--- src/rtl/norflash_pkg.sv ---
// Shared types and defaults for the NOR flash read controller.
// Latency: n/a (declarations only).
// Backpressure: n/a.
package norflash_pkg;

    localparam int ADDR_W = 8;
    localparam int DATA_W = 8;
    localparam int CNT_W  = 16;

    localparam int RST_CYCLES_DEF  = 4;
    localparam int WAIT_CYCLES_DEF = 3;
    localparam int SYNC_STAGES_DEF = 2;

    typedef enum logic [2:0] {
        RST_HOLD,
        IDLE,
        SETUP,
        READ,
        END
    } state_t;

endpackage

--- src/rtl/norflash_if.sv ---
// Parallel NOR flash pin bundle; master is the controller, slave is the flash.
// Latency: n/a (wires only).
// Backpressure: n/a.
interface norflash_if;
    import norflash_pkg::*;

    logic [ADDR_W-1:0] flash_addr;
    logic              flash_ce_n;
    logic              flash_oe_n;
    logic              flash_we_n;
    logic              flash_rst_n;
    // The controller only ever samples the data bus, so it is never driven from the master side.
    logic [DATA_W-1:0] flash_data;

    modport master (
        output flash_addr, flash_ce_n, flash_oe_n, flash_we_n, flash_rst_n,
        input  flash_data
    );

    modport slave (
        input  flash_addr, flash_ce_n, flash_oe_n, flash_we_n, flash_rst_n,
        output flash_data
    );

endinterface

--- src/rtl/key_sync_edge.sv ---
// Synchronises the push-button and flags each falling edge as a one-cycle press.
// Latency: press rises SYNC_STAGES clocks after k1_n falls.
// Backpressure: none; presses not consumed are simply lost.
module key_sync_edge #(
    parameter int SYNC_STAGES = 2
) (
    input  logic sys_clk,
    input  logic sys_rst_n,
    input  logic key_n,
    output logic press
);

    logic [SYNC_STAGES-1:0] sync_q;
    logic                   hist_q;

    always_ff @(posedge sys_clk or negedge sys_rst_n) begin
        if (!sys_rst_n) begin
            sync_q <= '1;
            hist_q <= 1'b1;
        end else begin
            sync_q <= {sync_q[SYNC_STAGES-2:0], key_n};
            hist_q <= sync_q[SYNC_STAGES-1];
        end
    end

    assign press = hist_q & ~sync_q[SYNC_STAGES-1];

endmodule

--- src/rtl/norflash_ctrl.sv ---
// Key-triggered NOR flash reader: one async read per press, then address increments.
// Latency: oe_n low 2 clocks after press; WAIT_CYCLES+2 clocks per read.
// Backpressure: presses arriving while a read is in flight are dropped.
module norflash_ctrl
    import norflash_pkg::*;
#(
    parameter int RST_CYCLES  = RST_CYCLES_DEF,
    parameter int WAIT_CYCLES = WAIT_CYCLES_DEF,
    parameter int SYNC_STAGES = SYNC_STAGES_DEF
) (
    input  logic              sys_clk,
    input  logic              sys_rst_n,
    input  logic              k1_n,
    norflash_if.master        flash,
    output logic [DATA_W-1:0] rd_data,
    output logic              rd_valid
);

    logic              press;
    state_t            state_q, state_d;
    logic [CNT_W-1:0]  cnt_q, cnt_d;
    logic [ADDR_W-1:0] addr_q;
    logic              ce_n_q, oe_n_q, frst_n_q;
    logic              sample;

    key_sync_edge #(.SYNC_STAGES(SYNC_STAGES)) u_key (
        .sys_clk   (sys_clk),
        .sys_rst_n (sys_rst_n),
        .key_n     (k1_n),
        .press     (press)
    );

    always_comb begin
        state_d = state_q;
        cnt_d   = cnt_q;
        case (state_q)
            RST_HOLD: begin
                if (cnt_q == CNT_W'(RST_CYCLES - 1)) begin
                    state_d = IDLE;
                    cnt_d   = '0;
                end else begin
                    cnt_d = cnt_q + 1'b1;
                end
            end
            IDLE:  if (press) state_d = SETUP;
            SETUP: begin
                state_d = READ;
                cnt_d   = '0;
            end
            READ: begin
                if (cnt_q == CNT_W'(WAIT_CYCLES - 1)) begin
                    state_d = END;
                    cnt_d   = '0;
                end else begin
                    cnt_d = cnt_q + 1'b1;
                end
            end
            END:     state_d = IDLE;
            default: state_d = RST_HOLD;
        endcase
    end

    assign sample = (state_q == READ) && (state_d == END);

    // Strobes are registered from the next state so every pin comes straight off a flop.
    always_ff @(posedge sys_clk or negedge sys_rst_n) begin
        if (!sys_rst_n) begin
            state_q  <= RST_HOLD;
            cnt_q    <= '0;
            addr_q   <= '0;
            ce_n_q   <= 1'b1;
            oe_n_q   <= 1'b1;
            frst_n_q <= 1'b0;
            rd_data  <= '0;
            rd_valid <= 1'b0;
        end else begin
            state_q  <= state_d;
            cnt_q    <= cnt_d;
            ce_n_q   <= !((state_d == SETUP) || (state_d == READ));
            oe_n_q   <= (state_d != READ);
            rd_valid <= sample;
            if (state_q == RST_HOLD && state_d == IDLE) frst_n_q <= 1'b1;
            if (sample) rd_data <= flash.flash_data;
            if (state_q == END) addr_q <= addr_q + 1'b1;
        end
    end

    assign flash.flash_addr  = addr_q;
    assign flash.flash_ce_n  = ce_n_q;
    assign flash.flash_oe_n  = oe_n_q;
    assign flash.flash_we_n  = 1'b1;
    assign flash.flash_rst_n = frst_n_q;

endmodule

--- src/flat_wrapper.sv ---
// flat-port wrapper written by rule: the top's interface ports become plain ports
module norflash_ctrl_flat import norflash_pkg::*;
#(
    parameter int RST_CYCLES  = RST_CYCLES_DEF,
    parameter int WAIT_CYCLES = WAIT_CYCLES_DEF,
    parameter int SYNC_STAGES = SYNC_STAGES_DEF
)
  (sys_clk, sys_rst_n, k1_n, rd_data, rd_valid, flash_flash_addr, flash_flash_ce_n, flash_flash_oe_n, flash_flash_we_n, flash_flash_rst_n, flash_flash_data);
  norflash_if flash_i ();
  input  logic sys_clk;
  input  logic sys_rst_n;
  input  logic k1_n;
  output logic [DATA_W-1:0] rd_data;
  output logic rd_valid;
  output wire logic [$bits(flash_i.flash_addr)-1:0] flash_flash_addr;
  output wire logic [$bits(flash_i.flash_ce_n)-1:0] flash_flash_ce_n;
  output wire logic [$bits(flash_i.flash_oe_n)-1:0] flash_flash_oe_n;
  output wire logic [$bits(flash_i.flash_we_n)-1:0] flash_flash_we_n;
  output wire logic [$bits(flash_i.flash_rst_n)-1:0] flash_flash_rst_n;
  input wire logic [$bits(flash_i.flash_data)-1:0] flash_flash_data;
  assign flash_flash_addr = flash_i.flash_addr;
  assign flash_flash_ce_n = flash_i.flash_ce_n;
  assign flash_flash_oe_n = flash_i.flash_oe_n;
  assign flash_flash_we_n = flash_i.flash_we_n;
  assign flash_flash_rst_n = flash_i.flash_rst_n;
  assign flash_i.flash_data = flash_flash_data;
  norflash_ctrl #(.RST_CYCLES(RST_CYCLES), .WAIT_CYCLES(WAIT_CYCLES), .SYNC_STAGES(SYNC_STAGES)) u_core (.sys_clk(sys_clk), .sys_rst_n(sys_rst_n), .k1_n(k1_n), .flash(flash_i), .rd_data(rd_data), .rd_valid(rd_valid));
endmodule
--- config.mk ---
export PLATFORM = ihp-sg13g2
export DESIGN_NAME = norflash_ctrl_flat
export DESIGN_NICKNAME = d
export VERILOG_FILES = /design/src/rtl/norflash_pkg.sv /design/src/rtl/norflash_if.sv /design/src/rtl/key_sync_edge.sv /design/src/rtl/norflash_ctrl.sv /design/src/flat_wrapper.sv
export SDC_FILE = /design/constraint.sdc
export NUM_CORES = 1
export LEC_CHECK = 0
export BUFFER_PORTS_ARGS = -buffer_cell sg13g2_buf_2
export CORE_MARGIN = 20
export CORE_UTILIZATION = 25
export DETAILED_ROUTE_END_ITERATION = 10
export SETUP_SLACK_MARGIN = 0.1
export SYNTH_ARGS = -nofsm -noshare
export SYNTH_HDL_FRONTEND = slang
export SYNTH_SLANG_ARGS = --single-unit
--- constraint.sdc ---
create_clock -name sys_clk -period 2.5 [get_ports sys_clk]
set_clock_uncertainty 0.15 [all_clocks]
set_input_delay 0.5 -clock sys_clk [delete_from_list [all_inputs] [get_ports sys_clk]]
set_output_delay 0.5 -clock sys_clk [all_outputs]
set_load 0.05 [all_outputs]
==> results of run 1 <==
## flip-flops by register name, summed over array words and instances, names as in the netlist, 2 cells and up
register                 flops
u_core.u_key.sync_q          2
u_core.rd_data               8
u_core.flash.flash_addr      8
u_core.state_q               2
u_core.cnt_q                16
## layer usage
| layer | up-vias | wire [um] | global-route usage (%) |
|---|---|---|---|
| Metal1 | 798 | - | - |
| Metal3 | 19 | 2599 | 5.040 |
| Metal5 | - | 0 | 0 |
| Metal2 | 679 | 3546 | 9.123 |
| Metal4 | 0 | 52 | 0 |
## layout by cell type (no fill, tap or decap), types with 2 or more instances in the layout
| cell type | count |
|---|---|
| nand2_1 | 11 |
| nand4_1 | 7 |
| nand3b_1 | 2 |
| nand2b_1 | 2 |
| and2_1 | 8 |
| nor4_1 | 10 |
| xnor2_1 | 11 |
| xor2_1 | 2 |
| o21ai_1 | 10 |
| mux2_1 | 9 |
| buf_4 | 9 |
| buf_2 | 30 |
| nor3_1 | 3 |
| inv_1 | 24 |
| buf_1 | 11 |
| nor2b_1 | 2 |
| nor2_1 | 12 |
| a21oi_1 | 9 |
| a21o_1 | 8 |
| and4_1 | 6 |
| nor4_2 | 3 |
| dfrbpq_1 | 41 |
| nand3_1 | 11 |
## worst min path at each step
stage | from | endpoint | slack [ps] | cells after the start
2_1_floorplan | u_core.u_key.sync_q[0]$_DFF_PN1_ | u_core.u_key.sync_q[1]$_DFF_PN1_ | 30 | 0
3_3_place_gp | u_core.u_key.sync_q[0]$_DFF_PN1_ | u_core.u_key.sync_q[1]$_DFF_PN1_ | 40 | 0
3_5_place_dp | u_core.u_key.sync_q[0]$_DFF_PN1_ | u_core.u_key.sync_q[1]$_DFF_PN1_ | 30 | 0
4_1_cts | u_core.u_key.sync_q[0]$_DFF_PN1_ | u_core.u_key.sync_q[1]$_DFF_PN1_ | 50 | 0
5_1_grt | u_core.u_key.sync_q[0]$_DFF_PN1_ | u_core.u_key.sync_q[1]$_DFF_PN1_ | 50 | 0
6_report | u_core.u_key.sync_q[0]$_DFF_PN1_ | u_core.u_key.sync_q[1]$_DFF_PN1_ | 50 | 0
## cells by family after synthesis
logic type,Yosys count,share of synthesized area (%)
compound gates,27,7.596
flops,41,55.68
buf+inv,26,4.930
xor+xnor,13,5.231
simple gates,79,21.83
other cells,1,0.2012
mux,9,4.527
## power breakdown
group          internal (W)  switching, W
Sequential          0.00109     0.0000716
Clock              0.000141      0.000151
Combinational      0.000201      0.000408
## area by class of cell
| cell class | count | area [um2] | share of cell area (%) |
|---|---|---|---|
| multi-input combinational | 128 | 1413 | 34.96 |
| inverter | 17 | 92.53 | 2.289 |
| clock buffer | 9 | 130.6 | 3.232 |
| sequential | 41 | 2009 | 49.69 |
| timing repair buffer | 41 | 352.0 | 8.707 |
| tie | 1 | 7.258 | 0.1795 |
| clock inverter | 7 | 38.10 | 0.9426 |
## metrics by stage
stage          setup WS, ps  utilization (%)  power [W]  instance area, um2  std cells
6_report              729.2            28.86   0.002062                4042        244
5_1_grt               592.2            28.86   0.002162                4042        244
4_1_cts               719.3            28.86   0.002076                4042        244
3_5_place_dp          735.4            27.66   0.001785                3874        228
3_3_place_gp          828.1            27.66   0.001775                3874        228
2_1_floorplan          1169                -   0.001608                3607        196
## worst max-delay path: stages, from the launching register on
cell and delay [ps]:
dfrbpq_1 210, nor4_2 180, nand4_1 320, nor4_2 380
buf_1 220, mux2_1 190
==> key figures, run 1 <==
Status
  – Outcome: finished, final reports clean

Setup path
  – Startpoint types: flop
  – Worst Path Max Fanout: 5
  – RR Endpoint: u_core.rd_data[4]$_DFFE_PN0P_
  – Critical Path Sink Type: flop
  – CP arrival: around 1700 ps
  – Worst Path Required: between 2000 and 2500 ps
  – Critical Path Sink: u_core.rd_data[4]$_DFFE_PN0P_
  – Reg2Reg Setup Slack: 730 ps
  – R2R cell count: 5
  – Critical setup path kind: reg2reg
  – Launch point of the worst reg-to-reg path: u_core.cnt_q[13]$_DFFE_PN0P_
  – Critical Path Source: u_core.cnt_q[13]$_DFFE_PN0P_

Logic synthesis
  – Unique cell type count in the Yosys netlist: 26
  – Synth top area cells: dfrbpq_1, mux2_1, xnor2_1
  – Synth area leader: dfrbpq_1
  – Synth cell count leaders: dfrbpq_1, inv_1, nor2_1
  – Ys Warns: 1
  – Post-synthesis sequential area ratio: 55.68%
  – Seq cells post-synth: roughly 40
  – Most frequent cell after synthesis: dfrbpq_1
  – Syn_area_per_cell: roughly 18 um2
  – Area share of the largest cell type after synthesis: a little under three fifths
  – Synthesized cell area: between 0.003 and 0.004 mm2
  – Synthesized instance count: just under 200
  – Synth Flop Type: dfrbpq_1
  – Post-synth net total: between 200 and 250

Timing
  – Final critical-path required period: about 1800 ps
  – Pins over their fanout limit: 0
  – Final max-slew violation count: 0
  – Fin Setup TNS: 0 ps
  – Final Hold Viols: 0
  – RSZ-0062 raised after global routing: false
  – Fmax: roughly 0.56 GHz
  – Setup Viol. Count Final: 0
  – Fin Hold WS: roughly 49 ps
  – Slew headroom: between 80% and 90%
  – Final worst-path cycle share: roughly 71%
  – Slew @ Worst Pin: roughly 470 ps

Routing
  – Drt drc: 0
  – Total number of vias: about 1500
  – WL/cell: roughly 25 um
  – 1st-iter DRT viols: 93
  – Vias/cell: around 6
  – Drt first pass iters: 4
  – Routed Antenna Nets: 0
  – Wirelength, routed: 6.198 mm

Floorplanning
  – Die Y-Extent: roughly 160 um
  – Core ar.: ~0.014 mm2
  – Ports: 32
  – Row cnt: 31
  – Starting Density: between 20% and 30%
  – DIE AREA: ~0.026 mm2
  – Well Taps: 0
  – Die Wd: between 150 and 200 um

Layout
  – Nets: 250
  – # diodes: 0
  – Share of layout cells above drive strength 1: 17.21%
  – Layout area overhead: 12.07%
  – Filler instances: 928

Power
  – PwrDens: between 500 and 600 mW/mm2
  – Lkg Pwr: 641.0 nW
  – Worst ir drop on vdd: about 4.4 mV

Place
  – Gp weighted congestion: 0.5179
  – PortBufs: 30
  – HPWL Detailed: ~4.7 mm

Clock network
  – Number of gates resized after cts: 0
  – Clock Sinks: around 40
  – Htree depth: 3
  – CTS clk-pin slew, worst paths: about 50 ps
  – Clock root buffer: buf_4
  – Max Root-Sink Buffers: 2
  – Hold-fix buffers at CTS: 0
  – CTS tree: built
  – Setup Buffers After CTS: 0
  – Cts bufs inserted: 9
  – Worst-Skew Late Latency: roughly 230 ps

Worst hold path
  – Tightest Hold Check Type: reg2reg

Global routing
  – Overall routing resource usage: under 10%
  – Number of global-route vias before repair: 1560
  – First-pass GRT wire length: ~10 mm
  – Initial antenna violation count: 0
  – Largest net degree at the start of global routing: 9
  – Grt ovf: 0

Job
  – Max-Cap Viols: 0
Note: power is estimated with default switching activity, not from simulation.
==> run 2, diff against run 1 <==
==> constraint.sdc (replaced) <==
create_clock -name sys_clk -period 1.8 [get_ports sys_clk]
set_clock_uncertainty 0.15 [all_clocks]
set_input_delay 0.36 -clock sys_clk [delete_from_list [all_inputs] [get_ports sys_clk]]
set_output_delay 0.36 -clock sys_clk [all_outputs]
set_load 0.05 [all_outputs]
==> run 2 against run 1 <==
Net effect: largest cell class unchanged; first-iteration DRC count is 27% lower; sequential power is 40% higher; highest routed layer unchanged; core utilization is 0.29 points higher; global-route usage is 0.11 points lower; sequential cell count stayed put; critical path type unchanged.
==> key figures, run 2 (synthesis gave the netlist of run 1 again) <==
Status
  – Outcome: finished, final reports clean (unchanged)

Clock network
  – Htree depth: 3 (unchanged)
  – Number of gates resized after cts: 0 (unchanged)
  – Hold-fix buffers at CTS: 0 (unchanged)
  – Setup Buffers After CTS: 0 (unchanged)
  – Max Root-Sink Buffers: 2 (unchanged)
  – CTS tree: built (unchanged)
  – Clock Sinks: 41 (unchanged)
  – Clock root buffer: buf_4 (unchanged)
  – Cts bufs inserted: 9 (unchanged)
  – CTS clk-pin slew, worst paths: 40 ps (was 50 ps)
  – Worst-Skew Late Latency: 220 ps (was 230 ps)

Routing
  – Drt drc: 0 (unchanged)
  – Drt first pass iters: 4 (unchanged)
  – Vias/cell: 6.016 (was 6.131)
  – Total number of vias: 1498 (was 1496)
  – Metal3 wire length: 2.684 mm (was 2.599 mm)
  – Routed Antenna Nets: 0 (unchanged)
  – 1st-iter DRT viols: 68 (was 93)
  – Length of routed wiring on Metal2: 3.292 mm (was 3.546 mm)
  – WL/cell: 24.36 um (was 25.40 um)
  – Metal4 wire length: 88 um (was 52 um)
  – Wirelength, routed: 6.065 mm (was 6.198 mm)

Worst hold path
  – Tightest Hold Check Type: reg2reg (unchanged)
  – Worst Hold Path EP: u_core.u_key.sync_q[1]$_DFF_PN1_ (unchanged)
  – Hold path depth: 0 (unchanged)
  – Hold Startpoint: u_core.u_key.sync_q[0]$_DFF_PN1_ (unchanged)

Setup path
  – Startpoint types: flop (unchanged)
  – CP arrival: 1390 ps (was 1730 ps)
  – Worst Path Required: 1760 ps (was 2460 ps)
  – Critical setup path kind: reg2reg (unchanged)
  – Reg2Reg Setup Slack: 370 ps (was 730 ps)
  – Worst Path Max Fanout: 5 (unchanged)
  – Critical Path Sink Type: flop (unchanged)
  – R2R cell count: 5 (unchanged)
  – RR Endpoint: u_core.rd_data[7]$_DFFE_PN0P_ (was u_core.rd_data[4]$_DFFE_PN0P_)
  – Launch point of the worst reg-to-reg path: u_core.cnt_q[5]$_DFFE_PN0P_ (was u_core.cnt_q[13]$_DFFE_PN0P_)

Place
  – Gp weighted congestion: 0.5186 (was 0.5179)
  – PortBufs: 30 (unchanged)
  – HPWL Detailed: 4.624 mm (was 4.749 mm)
  – Pre-CTS WS: 366.7 ps (was 735.4 ps)

Floorplanning
  – Ports: 32 (unchanged)
  – Starting Density: 25.75% (unchanged)
  – Die Wd: 160.1 um (unchanged)
  – Well Taps: 0 (unchanged)
  – DIE AREA: 0.02564 mm2 (unchanged)
  – Row cnt: 31 (unchanged)
  – Die Y-Extent: 160.1 um (unchanged)
  – Core ar.: 0.01401 mm2 (unchanged)

Layout
  – # diodes: 0 (unchanged)
  – Most common cell after layout, fill and taps aside: dfrbpq_1 (unchanged)
  – Nets: 255 (was 250)
  – Layout area overhead: 13.18% (was 12.07%)
  – Biggest register: u_core.cnt_q (unchanged)
  – Filler instances: 939 (was 928)
  – Share of layout cells above drive strength 1: 17.67% (was 17.21%)
  – Largest register FFs: 16 (unchanged)
  – Commonest non-fill, non-tap cells in the layout: dfrbpq_1, buf_2, inv_1 (unchanged)

Power
  – Worst ir drop on vdd: 6.804 mV (was 4.354 mV)
  – Combinational share of power: 29.6% (was 29.5%)
  – Sequential power share: 56.4% (was 56.3%)
  – Sw Share: 30.29% (was 30.55%)
  – Clock power frac: 14.0% (was 14.1%)
  – Switch Pwr: 0.0008676 W (was 0.0006299 W)
  – PwrDens: 701.7 mW/mm2 (was 510.1 mW/mm2)
  – Lkg Pwr: 635.8 nW (was 641.0 nW)
  – Internal: 0.001997 W (was 0.001431 W)

Timing
  – Setup Viol. Count Final: 0 (unchanged)
  – Slew headroom: 86.18% (was 81.33%)
  – Slew @ Worst Pin: 346.6 ps (was 468.2 ps)
  – Final worst-path cycle share: 79.50% (was 70.83%)
  – Pins over their fanout limit: 0 (unchanged)
  – Fmax: 0.6988 GHz (was 0.5647 GHz)
  – RSZ-0062 raised after global routing: false (unchanged)
  – Final Hold Viols: 0 (unchanged)
  – Fin Setup TNS: 0 ps (unchanged)
  – Final WS setup: 369.0 ps (was 729.2 ps)
  – Final critical-path required period: 1431 ps (was 1771 ps)
  – Final max-slew violation count: 0 (unchanged)

Global routing
  – Largest net degree at the start of global routing: 9 (unchanged)
  – Number of global-route vias before repair: 1531 (was 1560)
  – Grt ovf: 0 (unchanged)
  – Initial antenna violation count: 0 (unchanged)
  – First-pass GRT wire length: 9.734 mm (was 9.957 mm)
  – Overall routing resource usage: 3.307% (was 3.418%)

Job
  – Max-Cap Viols: 0 (unchanged)
## run 2: cell types whose count changed in the layout (fill, tap and decap cells not counted), sizes merged
cell	before	now
buf	50	55
## run 2: area by class of cell
type / count / area (um2) / area share (%)
tie cells: 1 / 7.258 / 0.1778
multi-input cells: 128 / 1413 / 34.62
flip-flops and latches: 41 / 2009 / 49.20
inverters: 17 / 92.53 / 2.267
clock inverters: 7 / 38.10 / 0.9333
repair buffers: 46 / 391.9 / 9.600
clock buffers: 9 / 130.6 / 3.200
## run 2: metrics by stage
step	hold WS [ps]	cell area (um2)	total power (W)	instances	utilization, %
4_1_cts	53.49	4082	0.002883	249	29.15
3_3_place_gp	38.37	3914	0.002477	233	27.94
5_1_grt	63.51	4082	0.003000	249	29.15
2_1_floorplan	33.58	3607	0.002233	196	-
3_5_place_dp	41.83	3914	0.002481	233	27.94
6_report	50.67	4082	0.002865	249	29.15
## run 2: power groups by stage
| stage | combinational, W | clock (W) | sequential [W] |
|---|---|---|---|
| floorplan | 0.000457 | 0 | 0.00178 |
| global placement | 0.000844 | 0 | 0.00163 |
| detailed placement | 0.000850 | 0 | 0.00163 |
| CTS | 0.000850 | 0.000416 | 0.00162 |
| global route | 0.000913 | 0.000454 | 0.00163 |
| finish | 0.000847 | 0.000401 | 0.00162 |
## run 2: routing by layer
| metal | vias up | GRT usage, % | part of all wire, % |
|---|---|---|---|
| Metal1 | 809 | - | - |
| Metal2 | 667 | 8.417 | 54 |
| Metal3 | 22 | 5.188 | 44 |
| Metal4 | 0 | 0 | 1.5 |
| Metal5 | - | 0 | 0 |
## run 2: worst max path at each step
stage,from,to,slack (ps),cells past startpoint
global route,u_core.cnt_q[5]$_DFFE_PN0P_,u_core.rd_data[4]$_DFFE_PN0P_,250,5
global placement,u_core.cnt_q[5]$_DFFE_PN0P_,u_core.rd_data[7]$_DFFE_PN0P_,400,5
CTS,u_core.cnt_q[5]$_DFFE_PN0P_,u_core.rd_data[4]$_DFFE_PN0P_,350,5
finish,u_core.cnt_q[5]$_DFFE_PN0P_,u_core.rd_data[7]$_DFFE_PN0P_,370,5
detailed placement,u_core.cnt_q[5]$_DFFE_PN0P_,u_core.rd_data[0]$_DFFE_PN0P_,370,5
floorplan,u_core.cnt_q[13]$_DFFE_PN0P_,u_core.rd_data[0]$_DFFE_PN0P_,470,5
## run 2: worst max-delay path, stage by stage (launching register included)
cell and delay (ps):
dfrbpq_1 210, nor4_1 210, nand2_1 200, nor4_2 190, buf_1 180, mux2_1 180
==> run 3, diff against run 2 <==
==> constraint.sdc (replaced) <==
create_clock -name sys_clk -period 1.2 [get_ports sys_clk]
set_clock_uncertainty 0.15 [all_clocks]
set_input_delay 0.24 -clock sys_clk [delete_from_list [all_inputs] [get_ports sys_clk]]
set_output_delay 0.24 -clock sys_clk [all_outputs]
set_load 0.05 [all_outputs]
==> run 3 against run 2 <==
Net effect: clock power rose by 56%; the run now ends with setup timing unresolved; via count increased by 16%; critical endpoint is now u_core.rd_data[3]$_DFFE_PN0P_; final cell count up 22%; sequential power increased by 49%; critical path type unchanged; core utilization increased by 5.5 points.
==> key figures, run 3 (synthesis gave the netlist of run 1 again) <==
Clock network
  – Htree depth: 3 (unchanged)
  – Clock Sinks: 41 (unchanged)
  – Worst-Skew Late Latency: 230 ps (was 220 ps)
  – CTS clk-pin slew, worst paths: 50 ps (was 40 ps)
  – Cts bufs inserted: 9 (unchanged)
  – Clock root buffer: buf_4 (unchanged)
  – CTS tree: built (unchanged)
  – Max Root-Sink Buffers: 2 (unchanged)

Layout
  – Commonest non-fill, non-tap cells in the layout: buf_1, buf_2, dfrbpq_1 (was dfrbpq_1, buf_2, inv_1)
  – Filler instances: 912 (was 939)
  – # diodes: 0 (unchanged)
  – Nets: 311 (was 255)
  – Final Non-Filler Cells: 305 (was 249)
  – Biggest register: u_core.cnt_q (unchanged)
  – Layout area overhead: 34.66% (was 13.18%)
  – Most common cell after layout, fill and taps aside: buf_1 (was dfrbpq_1)
  – Post-layout util: 34.68% (was 29.15%)
  – Share of layout cells above drive strength 1: 30.49% (was 17.67%)
  – Largest register FFs: 16 (unchanged)

Setup path
  – Crit-path most repeated cell: nor4_2
  – Worst Path Max Fanout: 3 (was 5)
  – CP max stage cell: dfrbpq_2 (was dfrbpq_1)
  – Crit-path cells: nor4_2, nand4_1, nor4_2, buf_1, mux2_1 (was nor4_1, nand2_1, nor4_2, buf_1, mux2_1)
  – Worst Path Required: 1160 ps (was 1760 ps)
  – Critical Path Sink Type: flop (unchanged)
  – Crit-path max cell delay: 200 ps (was 210 ps)
  – Critical setup path kind: reg2reg (unchanged)
  – CP arrival: 1270 ps (was 1390 ps)
  – Startpoint types: flop (unchanged)

Timing
  – Final worst-path cycle share: 108.8% (was 79.50%)
  – RSZ-0062 raised after global routing: true (was false)
  – Final max-slew violation count: 0 (unchanged)
  – Fmax: 0.7659 GHz (was 0.6988 GHz)
  – Final Hold Viols: 0 (unchanged)
  – Final critical-path required period: 1306 ps (was 1431 ps)
  – Setup Viol. Count Final: 20 (was 0)
  – Slew headroom: 90.11% (was 86.18%)
  – Final WS setup: -105.6 ps (was 369.0 ps)
  – Pins over their fanout limit: 0 (unchanged)
  – Slew @ Worst Pin: 247.9 ps (was 346.6 ps)

Routing
  – Drt drc: 0 (unchanged)
  – 1st-iter DRT viols: 91 (was 68)
  – Total number of vias: 1734 (was 1498)
  – Metal3 wire length: 2.868 mm (was 2.684 mm)
  – Routed Antenna Nets: 0 (unchanged)
  – WL/cell: 23.96 um (was 24.36 um)
  – Metal4 wire length: 201 um (was 88 um)
  – Vias/cell: 5.685 (was 6.016)
  – Length of routed wiring on Metal2: 4.238 mm (was 3.292 mm)
  – Drt first pass iters: 4 (unchanged)
  – Wirelength, routed: 7.308 mm (was 6.065 mm)

Place
  – Cell total after placement: 265 (was 233)
  – PortBufs: 30 (unchanged)
  – HPWL Detailed: 5.101 mm (was 4.624 mm)
  – Gp weighted congestion: 0.5025 (was 0.5186)
  – Pre-CTS WS: -89.09 ps (was 366.7 ps)

Floorplanning
  – Starting Density: 25.75% (unchanged)
  – Row cnt: 31 (unchanged)
  – DIE AREA: 0.02564 mm2 (unchanged)
  – Die Y-Extent: 160.1 um (unchanged)
  – Die Wd: 160.1 um (unchanged)
  – Ports: 32 (unchanged)
  – Core ar.: 0.01401 mm2 (unchanged)
  – Well Taps: 0 (unchanged)

Global routing
  – Largest net degree at the start of global routing: 9 (unchanged)
  – Number of global-route vias before repair: 1758 (was 1531)
  – Grt ovf: 0 (unchanged)
  – Overall routing resource usage: 3.967% (was 3.307%)
  – First-pass GRT wire length: 11.49 mm (was 9.734 mm)
  – Initial antenna violation count: 0 (unchanged)

Job
  – Max-Cap Viols: 0 (unchanged)

Worst hold path
  – Tightest Hold Check Type: in2reg (was reg2reg)

Power
  – Lkg Pwr: 597.7 nW (was 635.8 nW)
  – Worst ir drop on vdd: 24.03 mV (was 6.804 mV)
  – PwrDens: 979.9 mW/mm2 (was 701.7 mW/mm2)

Status
  – Outcome: finished with violations (was finished, final reports clean)
  – Failing checks: setup timing
[run 3: cell types whose count changed in the layout (fill, tap and decap cells not counted), moves of 3 or more]
| cell | previous run | this run |
|---|---|---|
| buf_2 | 32 | 38 |
| buf_8 | 0 | 6 |
| buf_4 | 9 | 13 |
| nor2_1 | 12 | 9 |
| buf_1 | 14 | 51 |
| nor4_2 | 3 | 10 |
| dfrbpq_1 | 41 | 27 |
| nor2_2 | 0 | 3 |
| nor4_1 | 10 | 3 |
| dfrbpq_2 | 0 | 14 |
[run 3: routing by layer]
layer | up-vias | share of wire, % | GRT usage [%]
Metal4 | 0 | 2.8 | 0
Metal2 | 770 | 58 | 10.91
Metal3 | 37 | 39 | 5.607
Metal1 | 927 | - | -
Metal5 | - | 0 | 0
[run 3: worst paths after layout]
kind | from | endpoint | slack (ps) | cells past startpoint
setup / recovery | u_core.cnt_q[12]$_DFFE_PN0P_ | u_core.rd_data[3]$_DFFE_PN0P_ | -110 | 5
hold / removal | flash_flash_data[7] | u_core.rd_data[7]$_DFFE_PN0P_ | 50 | 2
setup reg to reg | u_core.cnt_q[12]$_DFFE_PN0P_ | u_core.rd_data[3]$_DFFE_PN0P_ | -110 | 5
hold reg to reg | u_core.u_key.sync_q[0]$_DFF_PN1_ | u_core.u_key.sync_q[1]$_DFF_PN1_ | 50 | 0
max in group asynchronous | sys_rst_n | u_core.cnt_q[4]$_DFFE_PN0P_ | 500 | 2
min in group asynchronous | sys_rst_n | u_core.flash.flash_addr[2]$_DFFE_PN0P_ | 100 | 1
[run 3: what timing repair did]
item / in CTS / in global routing
hold endpoints to repair: 1 / 0
endpoints found under the setup margin: 34 / 36
pin swaps: 18 / 13
setup buffers: 18 / 5
resized for setup: 25 / 17
hold buffers: 1 / 0
[run 3: where the power goes]
group	total [W]	internal, W	switching (W)
Combinational	0.00172	0.000688	0.00103
Clock	0.000625	0.000293	0.000332
Sequential	0.00242	0.00229	0.000128
[run 3: critical path: cells and delay by family, from the launching register on]
kind	cells	cell delay (ps)
muxes	1	170
DFF	1	200
and+or+nand+nor	3	510
buffers and inverters	1	160
[run 3: through the flow]
| step | hold slack [ps] | power (W) | TNS (ps) | cell area (um2) |
|---|---|---|---|---|
| detailed placement | 44.35 | 0.003869 | -716.2 | 4220 |
| global placement | 36.04 | 0.003855 | -579.9 | 4220 |
| floorplan | 33.58 | 0.003403 | -472.0 | 3694 |
| global route | 24.87 | 0.004979 | -2987 | 4857 |
| CTS | 39.90 | 0.004639 | -640.6 | 4681 |
| finish | 48.45 | 0.004759 | -1040 | 4857 |
[run 3: final cells by class]
| type | instances | area [um2] | share of cell area, % |
|---|---|---|---|
| multi-input cells | 128 | 1533 | 31.57 |
| flip-flops and latches | 41 | 2034 | 41.88 |
| clock inverters | 7 | 38.10 | 0.7845 |
| tie cells | 1 | 7.258 | 0.1494 |
| inverters | 17 | 92.53 | 1.905 |
| repair buffers | 102 | 1022 | 21.03 |
| clock buffers | 9 | 130.6 | 2.690 |
